<file path="src/rtl/reg_bank_if.sv">
// Bus bundle between the requesters and the shared register bank.
// req is a level request; gnt marks the one cycle in which the winner's we/addr/wdata
// are sampled; ack is a one-cycle completion pulse after which the requester drops req.
interface reg_bank_if #(
  parameter int N_REQ  = 4,
  parameter int WIDTH  = 8,
  parameter int ADDR_W = 2
);
  localparam int DEPTH = 2 ** ADDR_W;

  logic [N_REQ-1:0]        req;
  logic [N_REQ-1:0]        we;
  logic [N_REQ*ADDR_W-1:0] addr;
  logic [N_REQ*WIDTH-1:0]  wdata;
  logic [N_REQ-1:0]        gnt;
  logic [N_REQ-1:0]        ack;
  logic [WIDTH-1:0]        rdata;
  logic                    busy;
  logic [DEPTH*WIDTH-1:0]  q_all;
  logic [1:0]              dbg_state;

  modport master (
    output req, we, addr, wdata,
    input  gnt, ack, rdata, busy, q_all, dbg_state
  );

  modport slave (
    input  req, we, addr, wdata,
    output gnt, ack, rdata, busy, q_all, dbg_state
  );
endinterface

</file>
<file path="src/rtl/reg_bank_arbiter.sv">
// Register bank shared by N_REQ requesters via round-robin arbitration and a
// three-state IDLE/GRANT/ACK sequencer; one transaction in flight at a time.
module reg_bank_arbiter #(
  parameter int N_REQ  = 4,
  parameter int WIDTH  = 8,
  parameter int ADDR_W = 2
) (
  input  logic       clk,
  input  logic       rst_n,
  reg_bank_if.slave  bus
);
  localparam int DEPTH = 2 ** ADDR_W;
  localparam int IDX_W = $clog2(N_REQ);

  typedef enum logic [1:0] {
    IDLE  = 2'd0,
    GRANT = 2'd1,
    ACK   = 2'd2
  } state_t;

  state_t            state;
  state_t            next_state;
  logic [IDX_W-1:0]  win;
  logic [IDX_W-1:0]  last;
  logic [IDX_W-1:0]  pick;
  logic [WIDTH-1:0]  bank [DEPTH];
  logic [WIDTH-1:0]  rdata_q;
  logic [N_REQ-1:0]  gnt_q;
  logic [N_REQ-1:0]  ack_q;
  logic              busy_q;
  logic [N_REQ-1:0]  gnt_d;
  logic [N_REQ-1:0]  ack_d;
  logic              busy_d;
  logic              sel_we;
  logic [ADDR_W-1:0] sel_addr;
  logic [WIDTH-1:0]  sel_wdata;

  // Scan last+1, last+2, ... wrapping, so the most recent winner goes to the back.
  always_comb begin
    int  j;
    logic found;
    pick  = last;
    found = 1'b0;
    j     = 0;
    for (int k = 1; k <= N_REQ; k++) begin
      j = int'(last) + k;
      if (j >= N_REQ) j = j - N_REQ;
      if (!found && bus.req[j]) begin
        found = 1'b1;
        pick  = IDX_W'(j);
      end
    end
  end

  always_comb begin
    sel_we    = bus.we[win];
    sel_addr  = bus.addr[int'(win)*ADDR_W +: ADDR_W];
    sel_wdata = bus.wdata[int'(win)*WIDTH +: WIDTH];
  end

  always_ff @(posedge clk or negedge rst_n) begin
    if (!rst_n) state <= IDLE;
    else        state <= next_state;
  end

  always_comb begin
    next_state = IDLE;
    case (state)
      IDLE:    next_state = (|bus.req) ? GRANT : IDLE;
      GRANT:   next_state = ACK;
      ACK:     next_state = IDLE;
      default: next_state = IDLE;
    endcase
  end

  // Outputs are decoded from the next state and registered, so gnt/ack/busy are flops.
  always_comb begin
    gnt_d  = '0;
    ack_d  = '0;
    busy_d = (next_state != IDLE);
    if (next_state == GRANT) gnt_d[pick] = 1'b1;
    if (next_state == ACK)   ack_d[win]  = 1'b1;
  end

  always_ff @(posedge clk or negedge rst_n) begin
    if (!rst_n) begin
      gnt_q  <= '0;
      ack_q  <= '0;
      busy_q <= 1'b0;
      win    <= '0;
      last   <= IDX_W'(N_REQ - 1);
    end else begin
      gnt_q  <= gnt_d;
      ack_q  <= ack_d;
      busy_q <= busy_d;
      if (state == IDLE && (|bus.req)) win <= pick;
      if (state == ACK) last <= win;
    end
  end

  always_ff @(posedge clk or negedge rst_n) begin
    if (!rst_n) begin
      for (int k = 0; k < DEPTH; k++) bank[k] <= '0;
      rdata_q <= '0;
    end else if (state == GRANT) begin
      if (sel_we) bank[sel_addr] <= sel_wdata;
      else        rdata_q        <= bank[sel_addr];
    end
  end

  for (genvar k = 0; k < DEPTH; k++) begin : g_q_all
    assign bus.q_all[k*WIDTH +: WIDTH] = bank[k];
  end

  assign bus.gnt       = gnt_q;
  assign bus.ack       = ack_q;
  assign bus.busy      = busy_q;
  assign bus.rdata     = rdata_q;
  assign bus.dbg_state = state;

endmodule
</file>
<file path="src/flat_wrapper.sv">
// flat-port wrapper written by rule: the top's interface ports become plain ports
module reg_bank_arbiter_flat 
#(
  parameter int N_REQ  = 4,
  parameter int WIDTH  = 8,
  parameter int ADDR_W = 2
)
  (clk, rst_n, bus_req, bus_we, bus_addr, bus_wdata, bus_gnt, bus_ack, bus_rdata, bus_busy, bus_q_all, bus_dbg_state);
  reg_bank_if #(.N_REQ(N_REQ), .WIDTH(WIDTH), .ADDR_W(ADDR_W)) bus_i ();
  input  logic clk;
  input  logic rst_n;
  input wire logic [$bits(bus_i.req)-1:0] bus_req;
  input wire logic [$bits(bus_i.we)-1:0] bus_we;
  input wire logic [$bits(bus_i.addr)-1:0] bus_addr;
  input wire logic [$bits(bus_i.wdata)-1:0] bus_wdata;
  output wire logic [$bits(bus_i.gnt)-1:0] bus_gnt;
  output wire logic [$bits(bus_i.ack)-1:0] bus_ack;
  output wire logic [$bits(bus_i.rdata)-1:0] bus_rdata;
  output wire logic [$bits(bus_i.busy)-1:0] bus_busy;
  output wire logic [$bits(bus_i.q_all)-1:0] bus_q_all;
  output wire logic [$bits(bus_i.dbg_state)-1:0] bus_dbg_state;
  assign bus_i.req = bus_req;
  assign bus_i.we = bus_we;
  assign bus_i.addr = bus_addr;
  assign bus_i.wdata = bus_wdata;
  assign bus_gnt = bus_i.gnt;
  assign bus_ack = bus_i.ack;
  assign bus_rdata = bus_i.rdata;
  assign bus_busy = bus_i.busy;
  assign bus_q_all = bus_i.q_all;
  assign bus_dbg_state = bus_i.dbg_state;
  reg_bank_arbiter #(.N_REQ(N_REQ), .WIDTH(WIDTH), .ADDR_W(ADDR_W)) u_core (.clk(clk), .rst_n(rst_n), .bus(bus_i));
endmodule
</file>
<file path="config.mk">
export PLATFORM = ihp-sg13g2
export DESIGN_NAME = reg_bank_arbiter_flat
export DESIGN_NICKNAME = d
export VERILOG_FILES = /design/src/rtl/reg_bank_if.sv /design/src/rtl/reg_bank_arbiter.sv /design/src/flat_wrapper.sv
export SDC_FILE = /design/constraint.sdc
export NUM_CORES = 1
export LEC_CHECK = 0
export ABC_AREA = 0
export ABC_CLOCK_PERIOD_IN_PS = 2200
export BUFFER_PORTS_ARGS = -buffer_cell sg13g2_buf_2
export CAP_MARGIN = 20
export CELL_PAD_IN_SITES_DETAIL_PLACEMENT = 1
export CELL_PAD_IN_SITES_GLOBAL_PLACEMENT = 2
export CORE_MARGIN = 20
export CORE_UTILIZATION = 39
export CTS_CLUSTER_DIAMETER = 100
export DETAILED_ROUTE_END_ITERATION = 16
export GPL_ROUTABILITY_DRIVEN = 1
export MAX_ROUTING_LAYER = Metal4
export PLACE_DENSITY = 0.87
export SLEW_MARGIN = 20
export SYNTH_ARGS = -nofsm -noshare
export SYNTH_HDL_FRONTEND = slang
export SYNTH_SLANG_ARGS = --single-unit
export TNS_END_PERCENT = 1
</file>
<file path="constraint.sdc">
create_clock -name clk -period 2.2 [get_ports clk]
set_clock_uncertainty 0.05 [all_clocks]
set_input_delay 0.44 -clock clk [delete_from_list [all_inputs] [get_ports clk]]
set_output_delay 0.44 -clock clk [all_outputs]
set_load 0.02 [all_outputs]
</file>
Word level (Yosys, flattened, before mapping)
Cells that the tools add are included.
Word-level totals
  flip-flop bits (word level): 55
  output and inout bits: 51
  logic and storage cells: 95
  input port bits: 50
Cells by class
  reduce and logical (&&, ||, !) cells: 15
  $add $sub $neg: 8
  equal/unequal tests: 4
  shift-type cells: 2
  bitwise operators: 2
  $lt $le $gt $ge: 14
  mux-type cells: 39
Operator list (number)
  greater-or-equal comparator 32 x 4 -> 1 bit, second input constant: 4
  less-than comparator 32 x 4 -> 1 bit, second input constant: 4
  2-to-1 mux 32 bit: 4
  subtractor 32 x 4 -> 32 bit, second input constant: 4
  bitwise mux 32 bit: 1
  variable part select 32 x 6 -> 8 bit: 1
  2-to-1 mux 8 bit: 3
  binary-select mux 8 bit (select 2 bit): 1
  demux 8 bit (select 2 bit): 1
  2-to-1 mux 1 bit: 15
  binary-select mux 1 bit (select 2 bit): 5
  2-to-1 mux 2 bit: 4
  2-to-1 mux 4 bit: 2
  variable part select 8 x 4 -> 2 bit: 1
  logical AND 1 bit: 7
  adder 2 x 2 -> 3 bit, second input constant: 2
  less-than comparator 2 x 3 -> 1 bit, second input constant: 2
  adder 2 x 3 -> 4 bit, second input constant: 1
  demux 1 bit (select 2 bit): 2
  == test 2 x 1 -> 1 bit, second input constant: 2
  == test 2 bit, second input constant: 2
  greater-or-equal comparator 2 x 1 -> 1 bit, second input constant: 2
  one-hot mux 2 bit (2 select lines): 1
  AND reduction 2 bit: 2
  other kinds (9): 11

Logic depth before layout (Yosys ltp)
Gate-level depths: netlist of the first run.
  depth in word-level cells: 21
  gate-level depth with buffers: 5

Worst setup path before layout of the first run
Ideal clock, no wire load.
  kind: input to register
  start point: in bus_addr[7]
  end point: reg u_core.bank (netlist bit u_core.bus.q_all[0])
  buffers on the path: 1
  path slack: 0.793 ns
  data arrival time: 1.235 ns
  stages on the path: 4
  required time: 2.028 ns
  cells stage by stage: mux4_1 -> buf_8 -> nor3_2 -> mux2_1
Between the ends
  cells in the longest elaborated chain, start to end: 7
  elaborated cells between the ends (all ways): 8
Ends and longest elaborated chain
  start: declaration: line flat_wrapper.sv:14  | input wire logic [$bits(bus_i.addr)-1:0] bus_addr;
  variable part select 8 x 4 -> 2 bit *: line reg_bank_arbiter.sv:57  | sel_addr = bus.addr[int'(win)*ADDR_W +: ADDR_W];
  inverter 2 -> 3 bit (not written as such) *: line reg_bank_arbiter.sv:106  | if (sel_we) bank[sel_addr] <= sel_wdata;
  greater-or-equal comparator 3 bit (not written as such) / less-than comparator 3 x 1 -> 1 bit (equally long branches): line reg_bank_arbiter.sv:106
  logical AND 1 bit (not written as such): line reg_bank_arbiter.sv:106
  2-to-1 mux 8 bit (not written as such): line reg_bank_arbiter.sv:106
  demux 8 bit (select 2 bit) *: line reg_bank_arbiter.sv:106
  bitwise mux 32 bit *: line reg_bank_arbiter.sv:106
  end signal: indexed assignment: line reg_bank_arbiter.sv:106
  end: declaration: line reg_bank_arbiter.sv:26  | logic [WIDTH-1:0] bank [DEPTH];
Mark *: on every way between the ends. The rest lies on a longest branch, timed or not.
A chain may end at the register's enable or synchronous reset.

Worst setup path after layout of the first run
  start point: reg u_core.win[1]
  end point: reg u_core.bank (netlist bit u_core.bus.q_all[21])
Between the ends
  cells in the longest elaborated chain, start to end: 7
  elaborated cells between the ends (all ways): 12
Ends and longest elaborated chain
  start: declaration: line reg_bank_arbiter.sv:23  | logic [IDX_W-1:0] win;
  start signal: assignment: line reg_bank_arbiter.sv:96  | if (state == IDLE && (|bus.req)) win <= pick;
  variable part select 8 x 4 -> 2 bit: line reg_bank_arbiter.sv:57
  inverter 2 -> 3 bit (not written as such): line reg_bank_arbiter.sv:106
  greater-or-equal comparator 3 bit (not written as such) / less-than comparator 3 x 1 -> 1 bit (equally long branches): line reg_bank_arbiter.sv:106
  logical AND 1 bit (not written as such): line reg_bank_arbiter.sv:106
  2-to-1 mux 8 bit (not written as such): line reg_bank_arbiter.sv:106
  demux 8 bit (select 2 bit): line reg_bank_arbiter.sv:106
  bitwise mux 32 bit: line reg_bank_arbiter.sv:106
Parallel ways exist; a longest one is shown, timed or not. The select of a mux whose other input is x is not followed.

==> results.py, run 1 <==
metrics = {
    "timing": {
        "finalHoldViolCount": 0,
        "slew_headroom_pct": 73.21,
        "max_freq_mhz": 534.3,
        "fin_crit_ns": 1.872,
        "setup_viol_count_final": 0,
        "rsz0062_at_grt": "no",
        "tns_ns": 0,
        "worstMarginPinSlew_ns": 0.6717,
        "post-route-period-util_pct": 85.07,
        "fanout_violations": 0,
        "drv_slew": 0,
    },
    "synthesis": {
        "synth_top_area_share_pct": 56.64,
        "synthCells": 167,
        "yosys.area.top_type": "dfrbpq_1",
        "syn_avg_cell_area_sq_um": 28.49,
        "ys.flop_type": "dfrbpq_1",
        "synth_most_common_cell": "dfrbpq_1",
        "synthesis.nets": 217,
        "netlist_area_sq_mm": 0.004757,
        "yosys-top-cells-count": "dfrbpq_1 (55), mux2_1 (42), mux4_1 (19), nor2_1 (6), o21ai_1 (6)",
        "synth_cell_types": 26,
        "synth_area_leaders": "dfrbpq_1 (57%), mux2_1 (16%), mux4_1 (15%)",
        "synth-seq-cells": 55,
        "yosys_warnings": 1,
        "synth_seq_area_share_pct": 56.64,
    },
    "route": {
        "postRouteAntennaNets": 0,
        "drc": 0,
        "drt_wl_total_microns": 10790,
        "dr.pass1.iters": 4,
        "drt_iter0_drc": 73,
        "num_vias": 1721,
        "wl_per_cell_microns": 37.61,
        "vias_per_cell": 5.997,
    },
    "pwr": {
        "powerDensity_mw_per_mm2": 749.6,
        "irDropWorstVdd_v": 0.006259,
        "pwr-share-comb_pct": 40.0,
        "power.leakage_uw": 0.3822,
        "swShare_pct": 28.95,
        "p_int_uw": 3063,
        "p_clk_share_pct": 8.3,
        "seqPwrFrac_pct": 51.7,
        "switchingPower_uw": 1248,
    },
    "global_routing": {
        "grt_pass1_vias": 2038,
        "grt_pass1_wl_microns": 15690,
        "gr-total-overflow": 0,
        "grt_use_total_pct": 9.117,
        "antenna_found_initial": 0,
        "grt_start_max_net_pins": 9,
    },
    "floorplanning": {
        "num_rows": 28,
        "start_util_pct": 40.89,
        "fp.dieH_microns": 150.4,
        "io_pins": 101,
        "dieArea_sq_mm": 0.02263,
        "fp.dieW_microns": 150.4,
        "taps": 0,
        "core_sq_mm": 0.01163,
    },
    "clock_tree": {
        "tritoncts": "built",
        "hold_buffers": 0,
        "clock_latency_ns": 0.24,
        "clock-sinks": 55,
        "clkSlewWorstSetupHoldPaths_ns": 0.05,
        "cts_setup_buffers": 0,
        "cts_root_buf": "buf_4",
        "cts_made_buffers": 9,
        "htreeDepth": 3,
        "cts_resized": 0,
        "cts_buffer_depth": 2,
    },
    "job": {
        "maxCapViolCount": 0,
    },
    "place": {
        "dp_hpwl_microns": 8677,
        "port_buffers": 100,
        "gp_congestion": 0.7376,
    },
    "setup_path": {
        "rr_endpoint": "u_core.bus.q_all[21]$_DFFE_PN0P_",
        "critPathRequiredTime_ns": 2.27,
        "startpoint_type": "flop",
        "r2r_cells": 5,
        "end_kind": "flop",
        "crit_start": "u_core.win[1]$_DFFE_PN0P_",
        "cp.arrival_ns": 1.94,
        "slowest_stage": "nor3_2",
        "rr_startpoint": "u_core.win[1]$_DFFE_PN0P_",
        "critPathBufInv": 2,
        "critPathMaxStageDelay_ns": 0.40,
        "reg2reg_slack_ns": 0.33,
        "path_max_fanout": 8,
        "cp_top_family": "multiplexers",
        "crit_type": "flop to flop",
        "worstPathCellList": "mux4_1, buf_2, inv_1, nor3_2, mux2_1",
    },
    "final_layout": {
        "n_antenna_cell": 0,
        "layout.nets": 338,
        "fin_util_pct": 49.44,
        "layout-drive-gt1-share_pct": 40.42,
        "area_growth_pct": 20.90,
    },
    "hold_path": {
        "holdCritStartpoint": "u_core.bus.rdata[5]$_DFFE_PN0P_",
        "hp-class": "flop to flop",
        "hold_path_depth": 1,
        "hold_end": "u_core.bus.rdata[5]$_DFFE_PN0P_",
    },
    "outcome": {
        "outcome": "finished clean",
    },
}
[per-stage QoR]
stage	instances	instance area (sq um)	total power, uW	setup WS [ns]	hold WS, ns
2_1_floorplan	167	4757	3462	0.7933	0.2430
3_3_place_gp	277	5616	3968	0.2584	0.2588
3_5_place_dp	277	5616	4004	0.2373	0.2612
4_1_cts	287	5752	4363	0.2774	0.2746
5_1_grt	287	5752	4509	0.2128	0.2858
6_report	287	5752	4311	0.3285	0.2700
[how the worst max path moves through the flow]
| stage | endpoint | slack, ns | depth (start not counted) |
|---|---|---|---|
| floorplan | u_core.bus.q_all[0]$_DFFE_PN0P_ | 0.79 | 4 |
| global placement | u_core.bus.q_all[17]$_DFFE_PN0P_ | 0.26 | 6 |
| detailed placement | u_core.bus.q_all[21]$_DFFE_PN0P_ | 0.24 | 6 |
| CTS | u_core.bus.q_all[21]$_DFFE_PN0P_ | 0.28 | 5 |
| global route | u_core.bus.q_all[18]$_DFFE_PN0P_ | 0.21 | 5 |
| finish | u_core.bus.q_all[21]$_DFFE_PN0P_ | 0.33 | 5 |
[registers in the layout, summed over array words and instances, names as in the netlist]
register              count
u_core.bus.ack            4
u_core.bus.busy           1
u_core.bus.dbg_state      2
u_core.bus.gnt            4
u_core.bus.q_all         32
u_core.bus.rdata          8
u_core.last               2
u_core.win                2
[worst reg2reg max path: cells and delay by family, from the launching register on]
family | cells | stage delay (ns)
flip-flops | 1 | 0.35
buffers and inverters | 2 | 0.33
AND/OR/NAND/NOR | 1 | 0.40
multiplexers | 2 | 0.63
[layout make-up]
| cell class | count | area [sq um] |
|---|---|---|
| Multi-Input combinational cell | 100 | 1860 |
| Clock buffer | 9 | 130.6 |
| Clock inverter | 1 | 5.443 |
| Sequential cell | 55 | 2694 |
| Timing Repair Buffer | 117 | 1032 |
| Fill cell | 719 | 5882 |
| Inverter | 5 | 29.03 |
[power by group through the flow]
stage / Sequential, uW / Clock (uW) / Combinational, uW
3_3_place_gp: 2250 / 0 / 1720
3_5_place_dp: 2250 / 0 / 1750
4_1_cts: 2240 / 371 / 1750
2_1_floorplan: 2410 / 0 / 1050
5_1_grt: 2270 / 399 / 1840
6_report: 2230 / 359 / 1720
[layer usage]
metal | up-vias | wire (microns) | GRT usage, %
Metal5 | - | 0 | -
Metal4 | 0 | 44 | 0
Metal3 | 9 | 5132 | 11.15
Metal2 | 784 | 5617 | 15.58
Metal1 | 928 | - | -
[placed cells by master, fill, tap and decap left out]
cell	count
nand3b_1	1
nand2_1	4
buf_2	101
buf_4	9
dfrbpq_1	55
a21oi_1	1
and3_1	1
or2_1	1
o21ai_1	6
mux4_1	19
buf_1	16
inv_2	1
nor2_1	6
nand2_2	1
nor2_2	1
nand2b_1	2
nand3_1	1
nor3_1	4
nor4_1	2
nand4_1	1
nor2b_1	3
inv_1	5
mux2_1	42
nor3_2	3
and2_1	1
[cells by family after synthesis]
logic type	share of synthesized area, %
mux	31.24
compound gates	1.335
flops	56.64
simple gates	6.522
buf+inv	4.272
No activity file was read; power rests on OpenSTA's default activity.
==> run 2: changes to the inputs <==
Settings changed: ABC_AREA 0 to default, PLACE_DENSITY 0.87 to default, PLACE_DENSITY_LB_ADDON from default to 0.1.
==> results.py, run 2 (synthesized netlist as in run 1, its figures left out) <==
metrics = {
    "timing": {
        "max_freq_mhz": 575.4,
        "slew_headroom_pct": 86.49,
        "post-route-period-util_pct": 78.99,
        "worstMarginPinSlew_ns": 0.3388,
        "rsz0062_at_grt": "no",
        "fin_crit_ns": 1.738,
        "drv_slew": 0,
        "whs_ns": 0.2697,
        "tns_ns": 0,
        "fanout_violations": 0,
        "finalHoldViolCount": 0,
        "setup_viol_count_final": 0,
    },
    "setup_path": {
        "crit_type": "flop to flop",
        "critPathBufInv": 2,
        "cp_top_family": "multiplexers",
        "r2r_cells": 5,
        "slowest_stage": "dfrbpq_1",
        "critPathRequiredTime_ns": 2.27,
        "reg2reg_slack_ns": 0.46,
        "cp.arrival_ns": 1.81,
        "end_kind": "flop",
        "critPathMaxStageDelay_ns": 0.40,
        "cp_common_cell": "buf_1",
        "rr_startpoint": "u_core.win[0]$_DFFE_PN0P_",
        "path_max_fanout": 8,
        "rr_endpoint": "u_core.bus.q_all[31]$_DFFE_PN0P_",
        "worstPathCellList": "mux4_1, buf_1, nand4_1, buf_1, mux2_1",
        "startpoint_type": "flop",
    },
    "floorplanning": {
        "fp.dieW_microns": 150.4,
        "fp.dieH_microns": 150.4,
        "core_sq_mm": 0.01163,
        "io_pins": 101,
        "num_rows": 28,
        "start_util_pct": 40.89,
        "taps": 0,
        "dieArea_sq_mm": 0.02263,
    },
    "clock_tree": {
        "tritoncts": "built",
        "cts_setup_buffers": 0,
        "clock_latency_ns": 0.24,
        "cts_root_buf": "buf_4",
        "hold_buffers": 0,
        "cts_buffer_depth": 2,
        "htreeDepth": 3,
        "cts_made_buffers": 9,
        "cts_resized": 0,
        "clock-sinks": 55,
        "clkSlewWorstSetupHoldPaths_ns": 0.05,
    },
    "hold_path": {
        "hold_path_depth": 1,
        "hold_end": "u_core.bus.rdata[1]$_DFFE_PN0P_",
        "holdCritStartpoint": "u_core.bus.rdata[1]$_DFFE_PN0P_",
        "hp-class": "flop to flop",
    },
    "job": {
        "maxCapViolCount": 0,
    },
    "place": {
        "port_buffers": 100,
        "place_area_sq_mm": 0.005634,
        "gp_congestion": 0.6620,
        "dp_hpwl_microns": 8978,
    },
    "final_layout": {
        "n_antenna_cell": 0,
        "layout.nets": 340,
        "final_common_cell": "buf_2",
        "largest_reg_flops": 32,
        "final_cell_area_sq_mm": 0.005770,
        "layout_common_cells": "buf_2 (103), dfrbpq_1 (55), mux2_1 (42)",
        "layout-drive-gt1-share_pct": 40.83,
        "area_growth_pct": 21.28,
    },
    "pwr": {
        "pwr-share-comb_pct": 40.0,
        "powerDensity_mw_per_mm2": 750.3,
        "irDropWorstVdd_v": 0.005529,
        "swShare_pct": 29.22,
        "power.total_uw": 4329,
        "seqPwrFrac_pct": 51.7,
        "p_int_uw": 3064,
        "switchingPower_uw": 1265,
        "power.leakage_uw": 0.3822,
        "p_clk_share_pct": 8.3,
    },
    "route": {
        "wl_metal2_microns": 6242,
        "wl_per_cell_microns": 38.60,
        "vias_per_cell": 6.142,
        "drt_wl_total_microns": 11160,
        "drc": 0,
        "postRouteAntennaNets": 0,
        "drt_iter0_drc": 45,
        "dr.pass1.iters": 4,
        "wl_metal3_microns": 4907,
        "metal4RoutedLength_microns": 6,
        "num_vias": 1775,
    },
    "global_routing": {
        "gr-total-overflow": 0,
        "grt_use_total_pct": 9.348,
        "antenna_found_initial": 0,
        "grt_pass1_vias": 2059,
        "grt_pass1_wl_microns": 15980,
        "grt_start_max_net_pins": 9,
    },
    "outcome": {
        "outcome": "finished clean",
    },
}
[run 2: changes by cell type in the layout (fill, tap and decap cells not counted)]
cell | before | now
buf_2 | 101 | 103
[run 2: metrics by stage]
step / worst slack, ns / utilization (%) / std cells
after floorplan: 0.7933 / - / 167
after global placement: 0.4654 / 48.42 / 279
after detailed placement: 0.4253 / 48.42 / 279
after CTS: 0.4223 / 49.59 / 289
after global routing: 0.3186 / 49.59 / 289
final: 0.4622 / 49.59 / 289
[run 2: worst max path at each step]
| stage | to | depth (start not counted) | from | slack [ns] |
|---|---|---|---|---|
| after floorplan | u_core.bus.q_all[0]$_DFFE_PN0P_ | 4 | bus_addr[7] | 0.79 |
| after global placement | u_core.bus.q_all[29]$_DFFE_PN0P_ | 6 | bus_addr[6] | 0.47 |
| after detailed placement | u_core.bus.q_all[29]$_DFFE_PN0P_ | 6 | bus_addr[6] | 0.43 |
| after CTS | u_core.bus.q_all[29]$_DFFE_PN0P_ | 5 | u_core.win[0]$_DFFE_PN0P_ | 0.42 |
| after global routing | u_core.bus.q_all[29]$_DFFE_PN0P_ | 5 | u_core.win[0]$_DFFE_PN0P_ | 0.32 |
| final | u_core.bus.q_all[31]$_DFFE_PN0P_ | 5 | u_core.win[0]$_DFFE_PN0P_ | 0.46 |
[run 2: power groups by stage]
stage                     clock network, uW  registers, uW  logic, uW
after global routing                    404           2280       1860
final                                   361           2240       1730
after CTS                               368           2240       1760
after floorplan                           0           2410       1050
after detailed placement                  0           2260       1750
after global placement                    0           2260       1740
[run 2: cell type report]
type,instances,area (sq um)
clock inverters,1,5.443
repair buffers,119,1051
clock buffers,9,130.6
flip-flops and latches,55,2694
inverters,5,29.03
fillers,730,5864
multi-input cells,100,1860
[run 2: layer usage]
layer	global-route usage, %	up-vias	part of all wire, %
Metal1	-	934	-
Metal2	17.47	839	56
Metal3	10.29	2	44
Metal4	0	0	0.054
Metal5	-	-	0
==> run 3: changes to the inputs <==
Settings changed: ABC_AREA from default to 1, ABC_CLOCK_PERIOD_IN_PS 2200 to 1700, CORE_UTILIZATION 39 to 32.
Clock period 2.2 ns to 1.7 ns, I/O delays scaled along.
==> results.py, run 3 <==
metrics = {
    "setup_path": {
        "crit_type": "flop to flop",
        "cp.arrival_ns": 1.60,
        "cp_common_cell": "nand2_1",
        "crit_cells": 10,
        "r2r_cells": 10,
        "end_kind": "flop",
        "cp_top_family": "simple AND/OR/NAND/NOR gates",
        "reg2reg_slack_ns": 0.15,
        "critPathMaxStageDelay_ns": 0.30,
        "rr_endpoint": "u_core.bus.q_all[10]$_DFFE_PN0P_",
        "worstPathCellList": "inv_2, nand2_1, o21ai_1, nor2_2, buf_1, nand2_1, nor3_2, buf_1, nand2_1, o21ai_1",
        "rr_startpoint": "u_core.win[0]$_DFFE_PN0P_",
        "slowest_stage": "dfrbpq_1",
        "path_max_fanout": 8,
        "critPathBufInv": 3,
        "critPathRequiredTime_ns": 1.76,
        "startpoint_type": "flop",
    },
    "clock_tree": {
        "cts_resized": 0,
        "clock_latency_ns": 0.24,
        "cts_setup_buffers": 0,
        "clkSlewWorstSetupHoldPaths_ns": 0.06,
        "cts_buffer_depth": 2,
        "cts_made_buffers": 9,
        "cts_root_buf": "buf_4",
        "hold_buffers": 0,
        "tritoncts": "built",
        "clock-sinks": 55,
        "htreeDepth": 3,
    },
    "timing": {
        "fin_crit_ns": 1.546,
        "slew_headroom_pct": 86.34,
        "tns_ns": 0,
        "rsz0062_at_grt": "no",
        "setup_viol_count_final": 0,
        "max_freq_mhz": 647.0,
        "finalHoldViolCount": 0,
        "drv_slew": 0,
        "post-route-period-util_pct": 90.92,
        "fanout_violations": 0,
        "worstMarginPinSlew_ns": 0.3426,
    },
    "place": {
        "gp_congestion": 0.7140,
        "dp_hpwl_microns": 11410,
        "port_buffers": 100,
        "place_area_sq_mm": 0.006379,
    },
    "route": {
        "drt_iter0_drc": 81,
        "metal4RoutedLength_microns": 51,
        "postRouteAntennaNets": 0,
        "vias_per_cell": 5.463,
        "wl_metal2_microns": 6349,
        "dr.pass1.iters": 4,
        "wl_metal3_microns": 7053,
        "num_vias": 2808,
        "wl_per_cell_microns": 26.17,
        "drc": 0,
        "drt_wl_total_microns": 13450,
    },
    "outcome": {
        "outcome": "finished clean",
    },
    "job": {
        "maxCapViolCount": 0,
    },
    "synthesis": {
        "ys.flop_type": "dfrbpq_1",
        "synth-seq-cells": 55,
        "synth_top_area_share_pct": 49.85,
        "synth_seq_area_share_pct": 49.85,
        "yosys_warnings": 1,
        "yosys.area.top_type": "dfrbpq_1",
        "synthCells": 380,
        "yosys-top-cells-count": "nand2_1 (92), dfrbpq_1 (55), inv_1 (51), nor2_1 (41), o21ai_1 (38)",
        "netlist_area_sq_mm": 0.005405,
        "synthesis.nets": 430,
        "synth_cell_types": 24,
        "syn_avg_cell_area_sq_um": 14.22,
        "synth_area_leaders": "dfrbpq_1 (50%), nand2_1 (12%), o21ai_1 (6.4%)",
        "synth_most_common_cell": "nand2_1",
    },
    "hold_path": {
        "holdCritStartpoint": "u_core.bus.rdata[3]$_DFFE_PN0P_",
        "hold_path_depth": 2,
        "hold_end": "u_core.bus.rdata[3]$_DFFE_PN0P_",
        "hp-class": "flop to flop",
    },
    "floorplanning": {
        "start_util_pct": 33.43,
        "dieArea_sq_mm": 0.02889,
        "core_sq_mm": 0.01617,
        "fp.dieH_microns": 170.0,
        "num_rows": 33,
        "io_pins": 101,
        "fp.dieW_microns": 170.0,
        "taps": 0,
    },
    "pwr": {
        "powerDensity_mw_per_mm2": 922.2,
        "irDropWorstVdd_v": 0.004451,
        "power.leakage_uw": 0.5787,
    },
    "final_layout": {
        "layout.nets": 565,
        "largest_reg_flops": 32,
        "n_antenna_cell": 0,
        "register_area_sq_mm": 0.002694,
        "area_growth_pct": 20.54,
        "final_common_cell": "buf_2",
        "layout-drive-gt1-share_pct": 24.71,
        "multiInputGateArea_sq_mm": 0.002230,
        "fillCellCount": 1228,
        "final_cell_area_sq_mm": 0.006516,
        "layout_common_cells": "buf_2 (101), nand2_1 (92), dfrbpq_1 (55)",
    },
    "global_routing": {
        "antenna_found_initial": 0,
        "grt_use_total_pct": 9.028,
        "grt_pass1_wl_microns": 20710,
        "grt_start_max_net_pins": 9,
        "grt_pass1_vias": 3063,
        "gr-total-overflow": 0,
    },
}
run 3: area by class of cell:
| type | count | area share [%] |
|---|---|---|
| clock inverter | 1 | 0.08354 |
| sequential | 55 | 41.35 |
| timing repair buffer | 135 | 17.85 |
| clock buffer | 9 | 2.005 |
| inverter | 53 | 4.483 |
| multi-input combinational | 261 | 34.22 |
run 3: power breakdown:
part           switching, uW  internal, uW
registers                282          2580
logic                   1730           954
clock network            267           197
total                   2280          3730
run 3: layer usage:
layer	track usage (%)	share of wire, %
Metal2	14.34	47
Metal3	11.86	52
Metal4	0	0.38
Metal5	-	0
run 3: worst max-delay path by stage:
stage / start / to
2_1_floorplan: u_core.win[0]$_DFFE_PN0P_ / u_core.bus.q_all[21]$_DFFE_PN0P_
3_3_place_gp: bus_addr[5] / u_core.bus.q_all[10]$_DFFE_PN0P_
3_5_place_dp: u_core.win[1]$_DFFE_PN0P_ / u_core.bus.q_all[17]$_DFFE_PN0P_
4_1_cts: u_core.win[1]$_DFFE_PN0P_ / u_core.bus.q_all[17]$_DFFE_PN0P_
5_1_grt: u_core.win[1]$_DFFE_PN0P_ / u_core.bus.q_all[17]$_DFFE_PN0P_
6_report: u_core.win[0]$_DFFE_PN0P_ / u_core.bus.q_all[10]$_DFFE_PN0P_
run 3: logic make-up after synthesis:
logic type / synth area share [%]
flops: 49.85
simple gates: 28.40
xor+xnor: 1.074
compound gates: 11.77
buf+inv: 8.897
run 3: metrics by stage:
step / utilization (%) / hold WS [ns] / setup slack (ns) / total power (uW) / std cells
after floorplan: - / 0.2771 / 0.3566 / 4625 / 380
after global placement: 39.46 / 0.2279 / 0.1971 / 5600 / 504
after detailed placement: 39.46 / 0.2311 / 0.1824 / 5639 / 504
after CTS: 40.30 / 0.2460 / 0.1585 / 6109 / 514
after global routing: 40.30 / 0.2598 / 0.005020 / 6504 / 514
final: 40.30 / 0.2403 / 0.1543 / 6009 / 514
run 3: worst register-to-register path, stage by stage (launching register included):
cell and delay [ns]:
dfrbpq_1 0.30, inv_2 0.07, nand2_1 0.08, o21ai_1 0.09, nor2_2 0.17, buf_1 0.16
nand2_1 0.10, nor3_2 0.10, buf_1 0.18, nand2_1 0.08, o21ai_1 0.04
